--- src/rtl/fifo_reader_if.sv ---
// fifo_reader_if: bundles the FIFO pop-side signals and the downstream
// valid/ready stream of the FIFO read controller.
// master = the read controller, slave = the FIFO plus consumer around it.
// Optional macro FIFO_READER_CNT_EN adds the 16-bit dequeue counter words_o.
interface fifo_reader_if #(
   parameter int DW = 8
);
   logic [DW-1:0] data_out;
   logic          valid_out;
   logic          fifo_empty;
   logic          error;
   logic          pop;
   logic          flush_i;
   logic          ready_i;
   logic [DW-1:0] data_o;
   logic          valid_o;
   logic          busy_o;
   logic          err_o;
`ifdef FIFO_READER_CNT_EN
   logic [15:0]   words_o;

   modport master (
      input  data_out, valid_out, fifo_empty, error, flush_i, ready_i,
      output pop, data_o, valid_o, busy_o, err_o, words_o
   );

   modport slave (
      output data_out, valid_out, fifo_empty, error, flush_i, ready_i,
      input  pop, data_o, valid_o, busy_o, err_o, words_o
   );
`else
   modport master (
      input  data_out, valid_out, fifo_empty, error, flush_i, ready_i,
      output pop, data_o, valid_o, busy_o, err_o
   );

   modport slave (
      output data_out, valid_out, fifo_empty, error, flush_i, ready_i,
      input  pop, data_o, valid_o, busy_o, err_o
   );
`endif
endinterface

--- src/rtl/fifo_reader.sv ---
// fifo_reader: read-side controller for a FIFO with 1-cycle read latency.
// Collects words into bursts (flush request or idle timeout), pops under a
// credit rule into a 2-entry output buffer so no word is lost under
// backpressure, and latches a sticky error on FIFO protocol violations.
// Optional macro FIFO_READER_CNT_EN adds words_o, a wrapping 16-bit count of
// delivered words that freezes once an error has been flagged.
module fifo_reader #(
   parameter int DW      = 8,
   parameter int AW      = 3,
   parameter int IDLE_TO = 6
) (
   input logic           clk,
   input logic           reset,
   fifo_reader_if.master bus
);

   localparam int CW = $clog2(IDLE_TO);

   localparam logic [1:0] ST_IDLE  = 2'd0;
   localparam logic [1:0] ST_DRAIN = 2'd1;
   localparam logic [1:0] ST_ERR   = 2'd2;

   if (IDLE_TO < 2 || AW < 1) begin : gBadParams
      $error("fifo_reader: IDLE_TO must be >= 2 and AW >= 1");
   end

   logic [1:0]    state_q, state_d;
   logic [CW-1:0] idleCnt_q, idleCnt_d;
   logic          inflight_q;
   logic          err_q;
   logic [DW-1:0] buf0_q, buf1_q;
   logic          rdPtr_q;
   logic [1:0]    occ_q;

   logic          validOut;
   logic          deq;
   logic [2:0]    committed;
   logic          room;
   logic          popC;
   logic          overflow;
   logic          protoErr;
   logic          bufWr;
   logic          wrPtr;
   logic [CW-1:0] idleCntInc;

   // Buffer status, credit check and pop decision. Words already buffered plus
   // the one possibly in flight must leave a free slot after this cycle's
   // dequeue, so the returning word always has somewhere to land.
   always_comb begin
      validOut   = (occ_q != 2'd0);
      deq        = validOut && bus.ready_i;
      committed  = 3'(occ_q) + 3'(inflight_q) - 3'(deq);
      room       = (committed < 3'd2);
      popC       = (state_q == ST_DRAIN) && !bus.fifo_empty && room && !err_q;
      overflow   = bus.valid_out && (occ_q == 2'd2) && !deq;
      protoErr   = bus.error || (bus.valid_out && !inflight_q) || overflow;
      bufWr      = bus.valid_out && !overflow;
      wrPtr      = rdPtr_q ^ occ_q[0];
      idleCntInc = idleCnt_q + CW'(1);
   end

   // Burst scheduling. In IDLE a non-empty FIFO ages the counter; the drain
   // starts on the cycle the counter would reach IDLE_TO-1, so the first pop
   // lands on the IDLE_TO-th cycle after the FIFO became non-empty.
   always_comb begin
      state_d   = state_q;
      idleCnt_d = idleCnt_q;
      if (protoErr || state_q == ST_ERR) begin
         state_d   = ST_ERR;
         idleCnt_d = '0;
      end else begin
         case (state_q)
            ST_IDLE: begin
               if (bus.fifo_empty) begin
                  idleCnt_d = '0;
               end else begin
                  idleCnt_d = idleCntInc;
               end
               if (bus.flush_i || (!bus.fifo_empty && idleCntInc == CW'(IDLE_TO - 1))) begin
                  state_d   = ST_DRAIN;
                  idleCnt_d = '0;
               end
            end
            ST_DRAIN: begin
               idleCnt_d = '0;
               if (bus.fifo_empty && !inflight_q && !bus.flush_i) begin
                  state_d = ST_IDLE;
               end
            end
            default: begin
               state_d   = ST_ERR;
               idleCnt_d = '0;
            end
         endcase
      end
   end

   // Control state: FSM, idle counter, outstanding-pop flag and sticky error.
   always_ff @(posedge clk or negedge reset) begin
      if (!reset) begin
         state_q    <= ST_IDLE;
         idleCnt_q  <= '0;
         inflight_q <= 1'b0;
         err_q      <= 1'b0;
      end else begin
         state_q    <= state_d;
         idleCnt_q  <= idleCnt_d;
         inflight_q <= popC;
         err_q      <= err_q | protoErr;
      end
   end

   // Two-entry output buffer: returning FIFO words are appended at the tail,
   // the consumer takes the head; both may happen in the same cycle.
   always_ff @(posedge clk or negedge reset) begin
      if (!reset) begin
         buf0_q  <= '0;
         buf1_q  <= '0;
         rdPtr_q <= 1'b0;
         occ_q   <= 2'd0;
      end else begin
         if (bufWr) begin
            if (wrPtr) begin
               buf1_q <= bus.data_out;
            end else begin
               buf0_q <= bus.data_out;
            end
         end
         if (deq) begin
            rdPtr_q <= ~rdPtr_q;
         end
         occ_q <= occ_q + 2'(bufWr) - 2'(deq);
      end
   end

`ifdef FIFO_READER_CNT_EN
   logic [15:0] words_q;

   // Delivered-word counter; wraps naturally and freezes after an error.
   always_ff @(posedge clk or negedge reset) begin
      if (!reset) begin
         words_q <= '0;
      end else if (deq && !err_q) begin
         words_q <= words_q + 16'd1;
      end
   end

   assign bus.words_o = words_q;
`endif

   assign bus.pop     = popC;
   assign bus.data_o  = rdPtr_q ? buf1_q : buf0_q;
   assign bus.valid_o = validOut;
   assign bus.busy_o  = (state_q == ST_DRAIN);
   assign bus.err_o   = err_q;

endmodule

--- src/flat_wrapper.sv ---
// flat-port wrapper written by rule: the top's interface ports become plain ports
module fifo_reader_flat 
#(
   parameter int DW      = 8,
   parameter int AW      = 3,
   parameter int IDLE_TO = 6
)
  (clk, reset, bus_data_out, bus_valid_out, bus_fifo_empty, bus_error, bus_flush_i, bus_ready_i, bus_pop, bus_data_o, bus_valid_o, bus_busy_o, bus_err_o);
  fifo_reader_if #(.DW(DW)) bus_i ();
  input logic clk;
  input logic reset;
  input wire logic [$bits(bus_i.data_out)-1:0] bus_data_out;
  input wire logic [$bits(bus_i.valid_out)-1:0] bus_valid_out;
  input wire logic [$bits(bus_i.fifo_empty)-1:0] bus_fifo_empty;
  input wire logic [$bits(bus_i.error)-1:0] bus_error;
  input wire logic [$bits(bus_i.flush_i)-1:0] bus_flush_i;
  input wire logic [$bits(bus_i.ready_i)-1:0] bus_ready_i;
  output wire logic [$bits(bus_i.pop)-1:0] bus_pop;
  output wire logic [$bits(bus_i.data_o)-1:0] bus_data_o;
  output wire logic [$bits(bus_i.valid_o)-1:0] bus_valid_o;
  output wire logic [$bits(bus_i.busy_o)-1:0] bus_busy_o;
  output wire logic [$bits(bus_i.err_o)-1:0] bus_err_o;
  assign bus_i.data_out = bus_data_out;
  assign bus_i.valid_out = bus_valid_out;
  assign bus_i.fifo_empty = bus_fifo_empty;
  assign bus_i.error = bus_error;
  assign bus_i.flush_i = bus_flush_i;
  assign bus_i.ready_i = bus_ready_i;
  assign bus_pop = bus_i.pop;
  assign bus_data_o = bus_i.data_o;
  assign bus_valid_o = bus_i.valid_o;
  assign bus_busy_o = bus_i.busy_o;
  assign bus_err_o = bus_i.err_o;
  fifo_reader #(.DW(DW), .AW(AW), .IDLE_TO(IDLE_TO)) u_core (.clk(clk), .reset(reset), .bus(bus_i));
endmodule
--- config.mk ---
export PLATFORM = asap7
export DESIGN_NAME = fifo_reader_flat
export DESIGN_NICKNAME = d
export VERILOG_FILES = /design/src/rtl/fifo_reader_if.sv /design/src/rtl/fifo_reader.sv /design/src/flat_wrapper.sv
export SDC_FILE = /design/constraint.sdc
export NUM_CORES = 1
export LEC_CHECK = 0
export ABC_AREA = 1
export BUFFER_PORTS_ARGS = -buffer_cell BUFx2_ASAP7_75t_R
export CAP_MARGIN = 0
export CORE_UTILIZATION = 30
export CORNER = TC
export CTS_CLUSTER_DIAMETER = 30
export DETAILED_ROUTE_END_ITERATION = 7
export HOLD_SLACK_MARGIN = 12.0
export REMOVE_ABC_BUFFERS = 1
export SLEW_MARGIN = 25
export SYNTH_ARGS = -nofsm -noshare
export SYNTH_HDL_FRONTEND = slang
export SYNTH_SLANG_ARGS = --single-unit
export TNS_END_PERCENT = 5
--- constraint.sdc ---
# times in ps, capacitances in fF
create_clock -name clk -period 252 [get_ports clk]
set_input_delay 37.8 -clock clk [delete_from_list [all_inputs] [get_ports clk]]
set_output_delay 37.8 -clock clk [all_outputs]
set_load 5 [all_outputs]
* Yosys cells after proc, flatten, opt, wreduce, memory -nomap -nowiden
Index checks and enable logic that the tools add are counted.
** Word-level totals
- Flip-flop bits (word level) :: 26
- Input port bits :: 15
- Output and inout port bits :: 12
- Word-level logic and storage cells :: 59
** Cells by class
- $add $sub $neg :: 5
- $lt $le $gt $ge :: 1
- Equal/unequal tests :: 6
- Multiplexer cells :: 9
- Bitwise operators :: 4
- Reductions and logical operators :: 26
** Operator list (count)
- 3-bit 2-to-1 mux :: 4
- 1-bit logical AND :: 11
- 8-bit 2-to-1 mux :: 1
- 1-bit zero test :: 6
- 2-bit 2-to-1 mux :: 3
- 3-bit by 1-bit inequality test with 1-bit output (second input constant) :: 2
- 2-bit AND reduction :: 3
- 2-bit == test (second input constant) :: 2
- 1-bit logical OR :: 4
- 2-bit one-hot mux with 2 select lines :: 1
- 2-bit by 1-bit adder with 3-bit output :: 1
- 3-bit by 1-bit adder with 3-bit output (second input constant) :: 1
- 3-bit == test (second input constant) :: 1
- 3-bit by 2-bit less-than comparator with 1-bit output (second input constant) :: 1
- 3-bit by 1-bit subtractor with 3-bit output :: 1
- 2-bit by 1-bit adder with 2-bit output :: 1
- 2-bit by 1-bit == test with 1-bit output (second input constant) :: 1
- 2-bit zero test :: 1
- 1-bit NOT :: 2
- 2-bit nonzero test :: 1
- 2-bit by 1-bit subtractor with 2-bit output :: 1
- 1-bit bitwise OR :: 1
- 1-bit XOR :: 1

* Longest topological paths before layout
Gate-level depths: netlist of the first run.
- Depth after elaboration :: 8
- Mapped depth :: 7
- Gate-level depth less buffers :: 6

* Worst setup path after synthesis of the first run
Ideal clock, no wire load.
- Path kind :: reg-to-reg
- From :: register u_core.occ_q[0]
- To :: register u_core.buf0_q[0]
- Setup time :: 26.8 ps
- Arrival time :: 207.3 ps
- Required time :: 225.2 ps
- Setup slack :: 17.9 ps
- Cell stages (with the launch flop) :: 6
- Path buffers :: 1
- Clock period less this slack :: 234.1 ps
- Cells stage by stage :: DFFASRHQNx1 > BUFx6f > XOR2x2 > INVx8 > AND2x4 > OAI21x1
** Between the ends
- Cells in the longest elaborated chain, start to end :: 7
** Ends and longest elaborated chain
- start, declared :: RTL line fifo_reader.sv:33 : logic [1:0] occ_q;
- start signal, assigned :: RTL line fifo_reader.sv:132 : occ_q <= occ_q + 2'(bufWr) - 2'(deq);
- 2-bit nonzero test :: RTL line fifo_reader.sv:50 : validOut = (occ_q != 2'd0);
- 1-bit logical AND :: RTL line fifo_reader.sv:51 : deq = validOut && bus.ready_i;
- 1-bit zero test :: RTL line fifo_reader.sv:55 : overflow = bus.valid_out && (occ_q == 2'd2) && !deq;
- 1-bit logical AND :: RTL line fifo_reader.sv:55
- 1-bit zero test :: RTL line fifo_reader.sv:57 : bufWr = bus.valid_out && !overflow;
- 1-bit logical AND :: RTL line fifo_reader.sv:57
- 2-bit AND reduction (no source line) (*)
- end signal, assigned :: RTL line fifo_reader.sv:126 : buf0_q <= bus.data_out;
- end, declared :: RTL line fifo_reader.sv:31 : logic [DW-1:0] buf0_q, buf1_q;
Mark *: on every way between the ends. The rest lies on a longest branch, timed or not.
A chain may end at the register's enable or synchronous reset.

* Worst setup path after layout of the first run
- From :: register u_core.state_q[0]
- To :: output bus_pop
** Between the ends
- Cells in the longest elaborated chain, start to end :: 4
** Ends and longest elaborated chain
- start, declared :: RTL line fifo_reader.sv:27 : logic [1:0] state_q, state_d;
- start signal, assigned :: RTL line fifo_reader.sv:106 : state_q <= state_d;
- 2-bit by 1-bit == test with 1-bit output :: RTL line fifo_reader.sv:54 : popC = (state_q == ST_DRAIN) && !bus.fifo_empty && room && !err_q;
- 1-bit logical AND (3 in a row) :: RTL line fifo_reader.sv:54
- end, declared :: RTL line flat_wrapper.sv:18 : output wire logic [$bits(bus_i.pop)-1:0] bus_pop;
No other way between the ends.

==> reports/results.tsv, run 1 <==
metric	value	unit
synthCells	137	
cap_violations	0	
overflow	0	
ys_ff_latch	26	
slew_headroom	60.3	%
worstMarginPinSlew	127	ps
crit_arrival	231	ps
grt_pass1_wl	635	um
endpoint_kind	output port	
cts_tree	built	
cts_made_buffers	3	
drive_gt1_share	36.3	%
ys_seq_area_share	45.3	%
rsz0062_at_grt	true	
p_per_area	24400	nW/um^2
via_per_inst	5.17	
postLayoutCellArea	28.7	um^2
wirelength	389	um
vias	1417	
grt_usage	4.45	%
die_area	111	um^2
syn_to_final_growth	32.2	%
drt_iter0_drc	5	
critPathLaunchType	flip-flop	
syn-cell-area	21.7	um^2
coreArea	71.0	um^2
crit_chain	INVx1 > AND4x1 > AND3x1 > BUFx3	
clk_path_buf_depth	2	
io_pins	27	
insertion_delay	51	ps
synth_top_area_share	45.3	%
wl_per_cell	1.42	um
critical_path_class	flip-flop to output port	
synth.area.top_cells	DFFASRHQNx1, NAND3x1, OAI21x1, AOI21x1, NAND2x1	
slowest_stage	DFFASRHQNx1	
setup_ws	-17.1	ps
r2r-start	u_core.rdPtr_q	
ir_drop	5.82	mV
hold_ws	6.19	ps
cts.sinks	26	
violations	negative setup slack	
dp_hpwl	293	um
clkSlewWorstSetupHoldPaths	48	ps
detail-route-antenna-nets	0	
layout.nets	228	
synthMostInstantiatedCell	DFFASRHQNx1	
rows	31	
synth_top_area_cell	DFFASRHQNx1	
start_util	30.6	%
die-width	10.5	um
synth_ff_type	DFFASRHQNx1	
r2r_cells	5	
max_stage_delay	74	ps
outcome	finished, violations left	
hold_viol_final	0	
r2r_end	u_core.buf0_q[7]	
post-route-drc-count	0	
min_period	269	ps
dieHeight	10.5	um
place_congestion	0.511	
max_freq	3.72	GHz
grt_max_degree	27	
syn_area_per_cell	0.159	um^2
slew_viol_final	0	
required	214	ps
ys_async_sr_fraction	100	%
setup_violations	9	
p_leak	18.5	nW
netlist_top_cells_count	DFFASRHQNx1, OAI21x1, NAND3x1	
port-buffer-count	26	
antennaDiodeCount	0	
drtPass1Iterations	2	
reg2reg_slack	6	ps
clock_skew	3.56	ps
cts.htree.levels	1	
grt_pass1_vias	1356	
cts_root_buf	BUFx2	
power	0.000700	W
ys_warn_count	1	
placed_area	26.6	um^2
cp_max_fo	2	
yosysUniqueCellTypes	22	
finalSetupTns	-87.0	ps
hold_path.class	input port to asynchronous set/reset pin	
final.period_utilization	107	%
metrics by stage:
stage | setup WS (ps) | utilization, % | std cells
2_1_floorplan | -52.7 | - | 158
3_3_place_gp | 22.8 | 37.5 | 251
3_5_place_dp | 22.5 | 37.5 | 251
4_1_cts | -16.9 | 40.2 | 272
5_1_grt | -24.0 | 40.5 | 274
6_report | -17.1 | 40.5 | 274
where the power goes:
group	switching, W	total [W]	internal, W
Sequential	0.0000372	0.000211	0.000173
Clock	0.0000391	0.0000533	0.0000142
Combinational	0.000253	0.000437	0.000183
Total	0.000330	0.000700	0.000371
critical path: cells and delay by family, from the launching register on:
kind	cells	cell delay, ps
and+or+nand+nor	2	60
DFF	1	74
buffers and inverters	2	44
cell families after synthesis:
kind of cell	after synthesis	share of synthesized area, %
AO/OA/AOI/OAI	33	17.5
XOR/XNOR	5	3.69
buffers and inverters	18	5.23
flip-flops	26	45.3
other	1	0.201
AND/OR/NAND/NOR	54	28.0
timing repair:
item | CTS | global route
setup endpoints to repair | 9 | 11
setup buffers | 6 | 2
gates resized for setup | 16 | 2
pin swaps | 1 | 1
hold endpoints to repair | 44 | 0
hold buffers | 11 | 0
routing by layer:
layer	wire length [um]	track usage (%)	vias to the layer above	share of wire (%)
M1	-	-	569	-
M2	154	9.49	786	40
M3	200	9.38	51	51
M4	28	1.98	11	7.2
M5	6	0.688	0	1.5
M6	0	0	0	0
M7	0	0	-	0
state kept, by name (all words and copies together), names as in the netlist:
register and count:
u_core.buf0_q 8, u_core.buf1_q 8, u_core.bus.err_o 1, u_core.idleCnt_q 3, u_core.inflight_q 1, u_core.occ_q 2
u_core.rdPtr_q 1, u_core.state_q 2
placed cells by master, fill, tap and decap left out:
master / synthesis / layout
INVx1: 13 / 9
AND2x2: 9 / 9
INVx3: 0 / 1
BUFx6f: 1 / 2
AND4x1: 1 / 1
XNOR2x2: 1 / 1
DFFASRHQNx1: 26 / 26
AND2x4: 2 / 2
BUFx3: 1 / 22
AOI21x1: 13 / 13
BUFx2: 1 / 29
INVx2: 0 / 4
AO21x1: 1 / 1
AND3x1: 1 / 1
TIEHIx1: 1 / 26
OR3x1: 1 / 1
XOR2x2: 4 / 4
NAND2x1: 15 / 14
NOR2x1: 8 / 8
OAI21x1: 18 / 18
OA21x2: 1 / 1
NAND3x1: 17 / 17
NAND2x2: 0 / 1
INVx8: 1 / 1
area by class of cell:
cell class	count	area, um^2
clock buffers	3	0.219
clock inverters	1	0.0729
fillers	372	42.2
inverters	14	0.773
multi-input cells	92	10.8
flip-flops and latches	26	9.86
well taps	62	1.81
tie cells	26	1.14
repair buffers	50	4.11
worst max path at each step:
stage | startpoint | endpoint | slack, ps | cells after the start
floorplan | u_core.occ_q[0] | u_core.occ_q[1] | -53 | 5
global placement | u_core.occ_q[0] | u_core.buf1_q[2] | 23 | 6
detailed placement | u_core.occ_q[0] | u_core.buf1_q[2] | 22 | 6
CTS | u_core.state_q[0] | bus_pop | -17 | 4
global route | u_core.occ_q[1] | bus_pop | -24 | 5
finish | u_core.state_q[0] | bus_pop | -17 | 4
Power figures use the tool's default switching activity.
==> run 2, diff against run 1 <==
--- a/config.mk
+++ b/config.mk
@@ -8,11 +8,12 @@
 export ABC_AREA = 1
 export BUFFER_PORTS_ARGS = -buffer_cell BUFx2_ASAP7_75t_R
 export CAP_MARGIN = 0
-export CORE_UTILIZATION = 30
+export CORE_UTILIZATION = 56
 export CORNER = TC
 export CTS_CLUSTER_DIAMETER = 30
 export DETAILED_ROUTE_END_ITERATION = 7
 export HOLD_SLACK_MARGIN = 12.0
+export PLACE_DENSITY = 0.8
 export REMOVE_ABC_BUFFERS = 1
 export SLEW_MARGIN = 25
 export SYNTH_ARGS = -nofsm -noshare
==> run 2 against run 1 <==
The flow still finishes with violations (negative setup slack). Global-route usage increased by 2.9 points. Maximum frequency increased by 0.13%. Cell area decreased by 1.8%. Clock-buffer cell count increased by 1. Critical path depth rose by 1. Hold slack better by 5.5 ps. Sequential power barely moved. Core utilization rose by 37 points. Final cell count is 6.9% lower. Combinational power rose by 3%. Worst setup slack better by 0.34 ps. Non-clock buffer count decreased by 1.
==> reports/results.tsv, run 2 (same netlist as run 1, synthesis figures left out) <==
metric	value	unit	change
outcome	finished, violations left		
violations	negative setup slack		
start_util	59.4	%	+29 points
drtPass1Iterations	2		unchanged
cts_made_buffers	3		unchanged
slew_headroom	64.3	%	+4.0 points
slew_viol_final	0		unchanged
cts_tree	built		
required	214	ps	about the same
placed_area	26.0	um^2	-2.2%
reg_top3	u_core.buf0_q: 8 flops, u_core.buf1_q: 8 flops, u_core.idleCnt_q: 3 flops		
final.period_utilization	107	%	-0.14 points
p_per_area	25700	nW/um^2	+5.2%
vias	1503		+6.1%
hold_viol_final	0		unchanged
final_cell_mix	BUFx2, DFFASRHQNx1, TIEHIx1, BUFx3, OAI21x1		
die-width	8.23	um	-22%
grt_usage	7.39	%	+2.9 points
drt_iter0_drc	3		-2
crit_arrival	231	ps	about the same
dieHeight	8.23	um	-22%
cts.htree.levels	1		unchanged
insertion_delay	50	ps	about the same
cts.sinks	26		unchanged
cp_max_fo	3		+1
critPathLaunchType	flip-flop		
post-route-drc-count	0		unchanged
grt_max_degree	27		unchanged
antennaDiodeCount	0		unchanged
wl_per_cell	1.49	um	+5.0%
io_pins	27		unchanged
die_area	67.7	um^2	-39%
cap_violations	0		unchanged
clk_path_buf_depth	2		unchanged
coreArea	36.6	um^2	-48%
nFillCells	177		-52%
grt_use_m2	16.1	%	+6.6 points
drive_gt1_share	35.5	%	-0.78 points
place_congestion	0.498		-2.5%
overflow	0		unchanged
r2r-start	u_core.rdPtr_q		
max_freq	3.72	GHz	+0.13%
setup_violations	20		+11
syn_to_final_growth	29.8	%	
rows	22		-29%
wirelength	380	um	-2.3%
busiest_layer	M2		
p_leak	18.2	nW	-1.6%
postLayoutCellArea	28.2	um^2	-1.8%
grt_pass1_vias	1440		+6.2%
grt_pass1_wl	625	um	-1.6%
cts_root_buf	BUFx2		
hold_ws	11.7	ps	+5.48 ps
rsz0062_at_grt	true		
clkSlewWorstSetupHoldPaths	43	ps	-5 ps
setup_ws	-16.7	ps	+0.345 ps
hold_path.class	input port to asynchronous set/reset pin		
layout.nets	227		-0.44%
worstMarginPinSlew	114	ps	-12.8 ps
port-buffer-count	26		unchanged
endpoint_kind	output port		
cp-startpoint	u_core.occ_q[1]		
min_period	269	ps	-0.345 ps
critical_path_class	flip-flop to output port		
ir_drop	7.82	mV	+34%
grtUsagem4	2.15	%	+0.17 points
final_common_cell	BUFx2		
via_per_inst	5.89		+14%
dp_hpwl	286	um	-2.5%
use_m3	14.7	%	+5.4 points
detail-route-antenna-nets	0		unchanged
clock_skew	3.94	ps	+0.377 ps
==> run 2: changes by cell type in the layout (fill, tap and decap cells not counted), moves of 2 or more <==
cell,delta
BUFx3,-3
AND2x4,+2
BUFx2,+2
AND2x2,-2
==> run 2: final timing paths <==
check / cells after the start / endpoint / slack [ps]
max: 5 / bus_pop / -17
min: 2 / u_core.buf1_q[3] / 12
max reg2reg: 5 / u_core.buf0_q[3] / -8
min reg2reg: 1 / u_core.buf0_q[6] / 53
max in group asynchronous: 2 / u_core.idleCnt_q[2] / 211
min in group clk: 3 / u_core.rdPtr_q / 21
==> run 2: area by class of cell <==
class | instances | area, um^2 | area share [%]
multi-input cells | 92 | 10.8 | 38.3
flip-flops and latches | 26 | 9.86 | 34.9
repair buffers | 49 | 3.97 | 14.0
well taps | 44 | 1.28 | 4.55
tie cells | 26 | 1.14 | 4.03
inverters | 14 | 0.773 | 2.74
clock buffers | 4 | 0.394 | 1.39
==> run 2: per-stage QoR <==
step	instances	power (W)	utilization, %	setup WS [ps]	setup TNS, ps
2_1_floorplan	158	0.000525	-	-52.7	-850
6_report	255	0.000724	77.2	-16.7	-171
4_1_cts	255	0.000726	77.2	-14.9	-141
3_5_place_dp	233	0.000615	71.2	10.8	0
3_3_place_gp	233	0.000610	71.2	15.5	0
5_1_grt	255	0.000746	77.2	-26.6	-305
==> run 2: timing repair <==
item / CTS / global route
pin swaps: 1 / 1
hold endpoints to repair: 44 / 0
hold buffers: 11 / 0
gates cloned: 0 / 0
setup endpoints to repair: 9 / 23
gates resized for setup: 17 / 0
setup buffers: 7 / 0
==> run 2: critical path: stages (launching register included) <==
cell and delay (ps):
DFFASRHQNx1 71, INVx2 14, AO21x1 26, NAND2x1 12, AND3x1 29, BUFx3 26
==> run 2: where the power goes <==
part / switching (W) / leakage [nW] / total, W / internal, W
Clock: 0.0000360 / 0.443 / 0.0000617 / 0.0000257
Combinational: 0.000259 / 13.4 / 0.000449 / 0.000190
Sequential: 0.0000399 / 4.38 / 0.000214 / 0.000174
==> run 2: per-layer routing <==
| metal | vias up | wire length [um] |
|---|---|---|
| M7 | - | 0 |
| M6 | 0 | 0 |
| M5 | 0 | 21 |
| M4 | 22 | 37 |
| M3 | 90 | 190 |
| M2 | 824 | 130 |
| M1 | 567 | - |
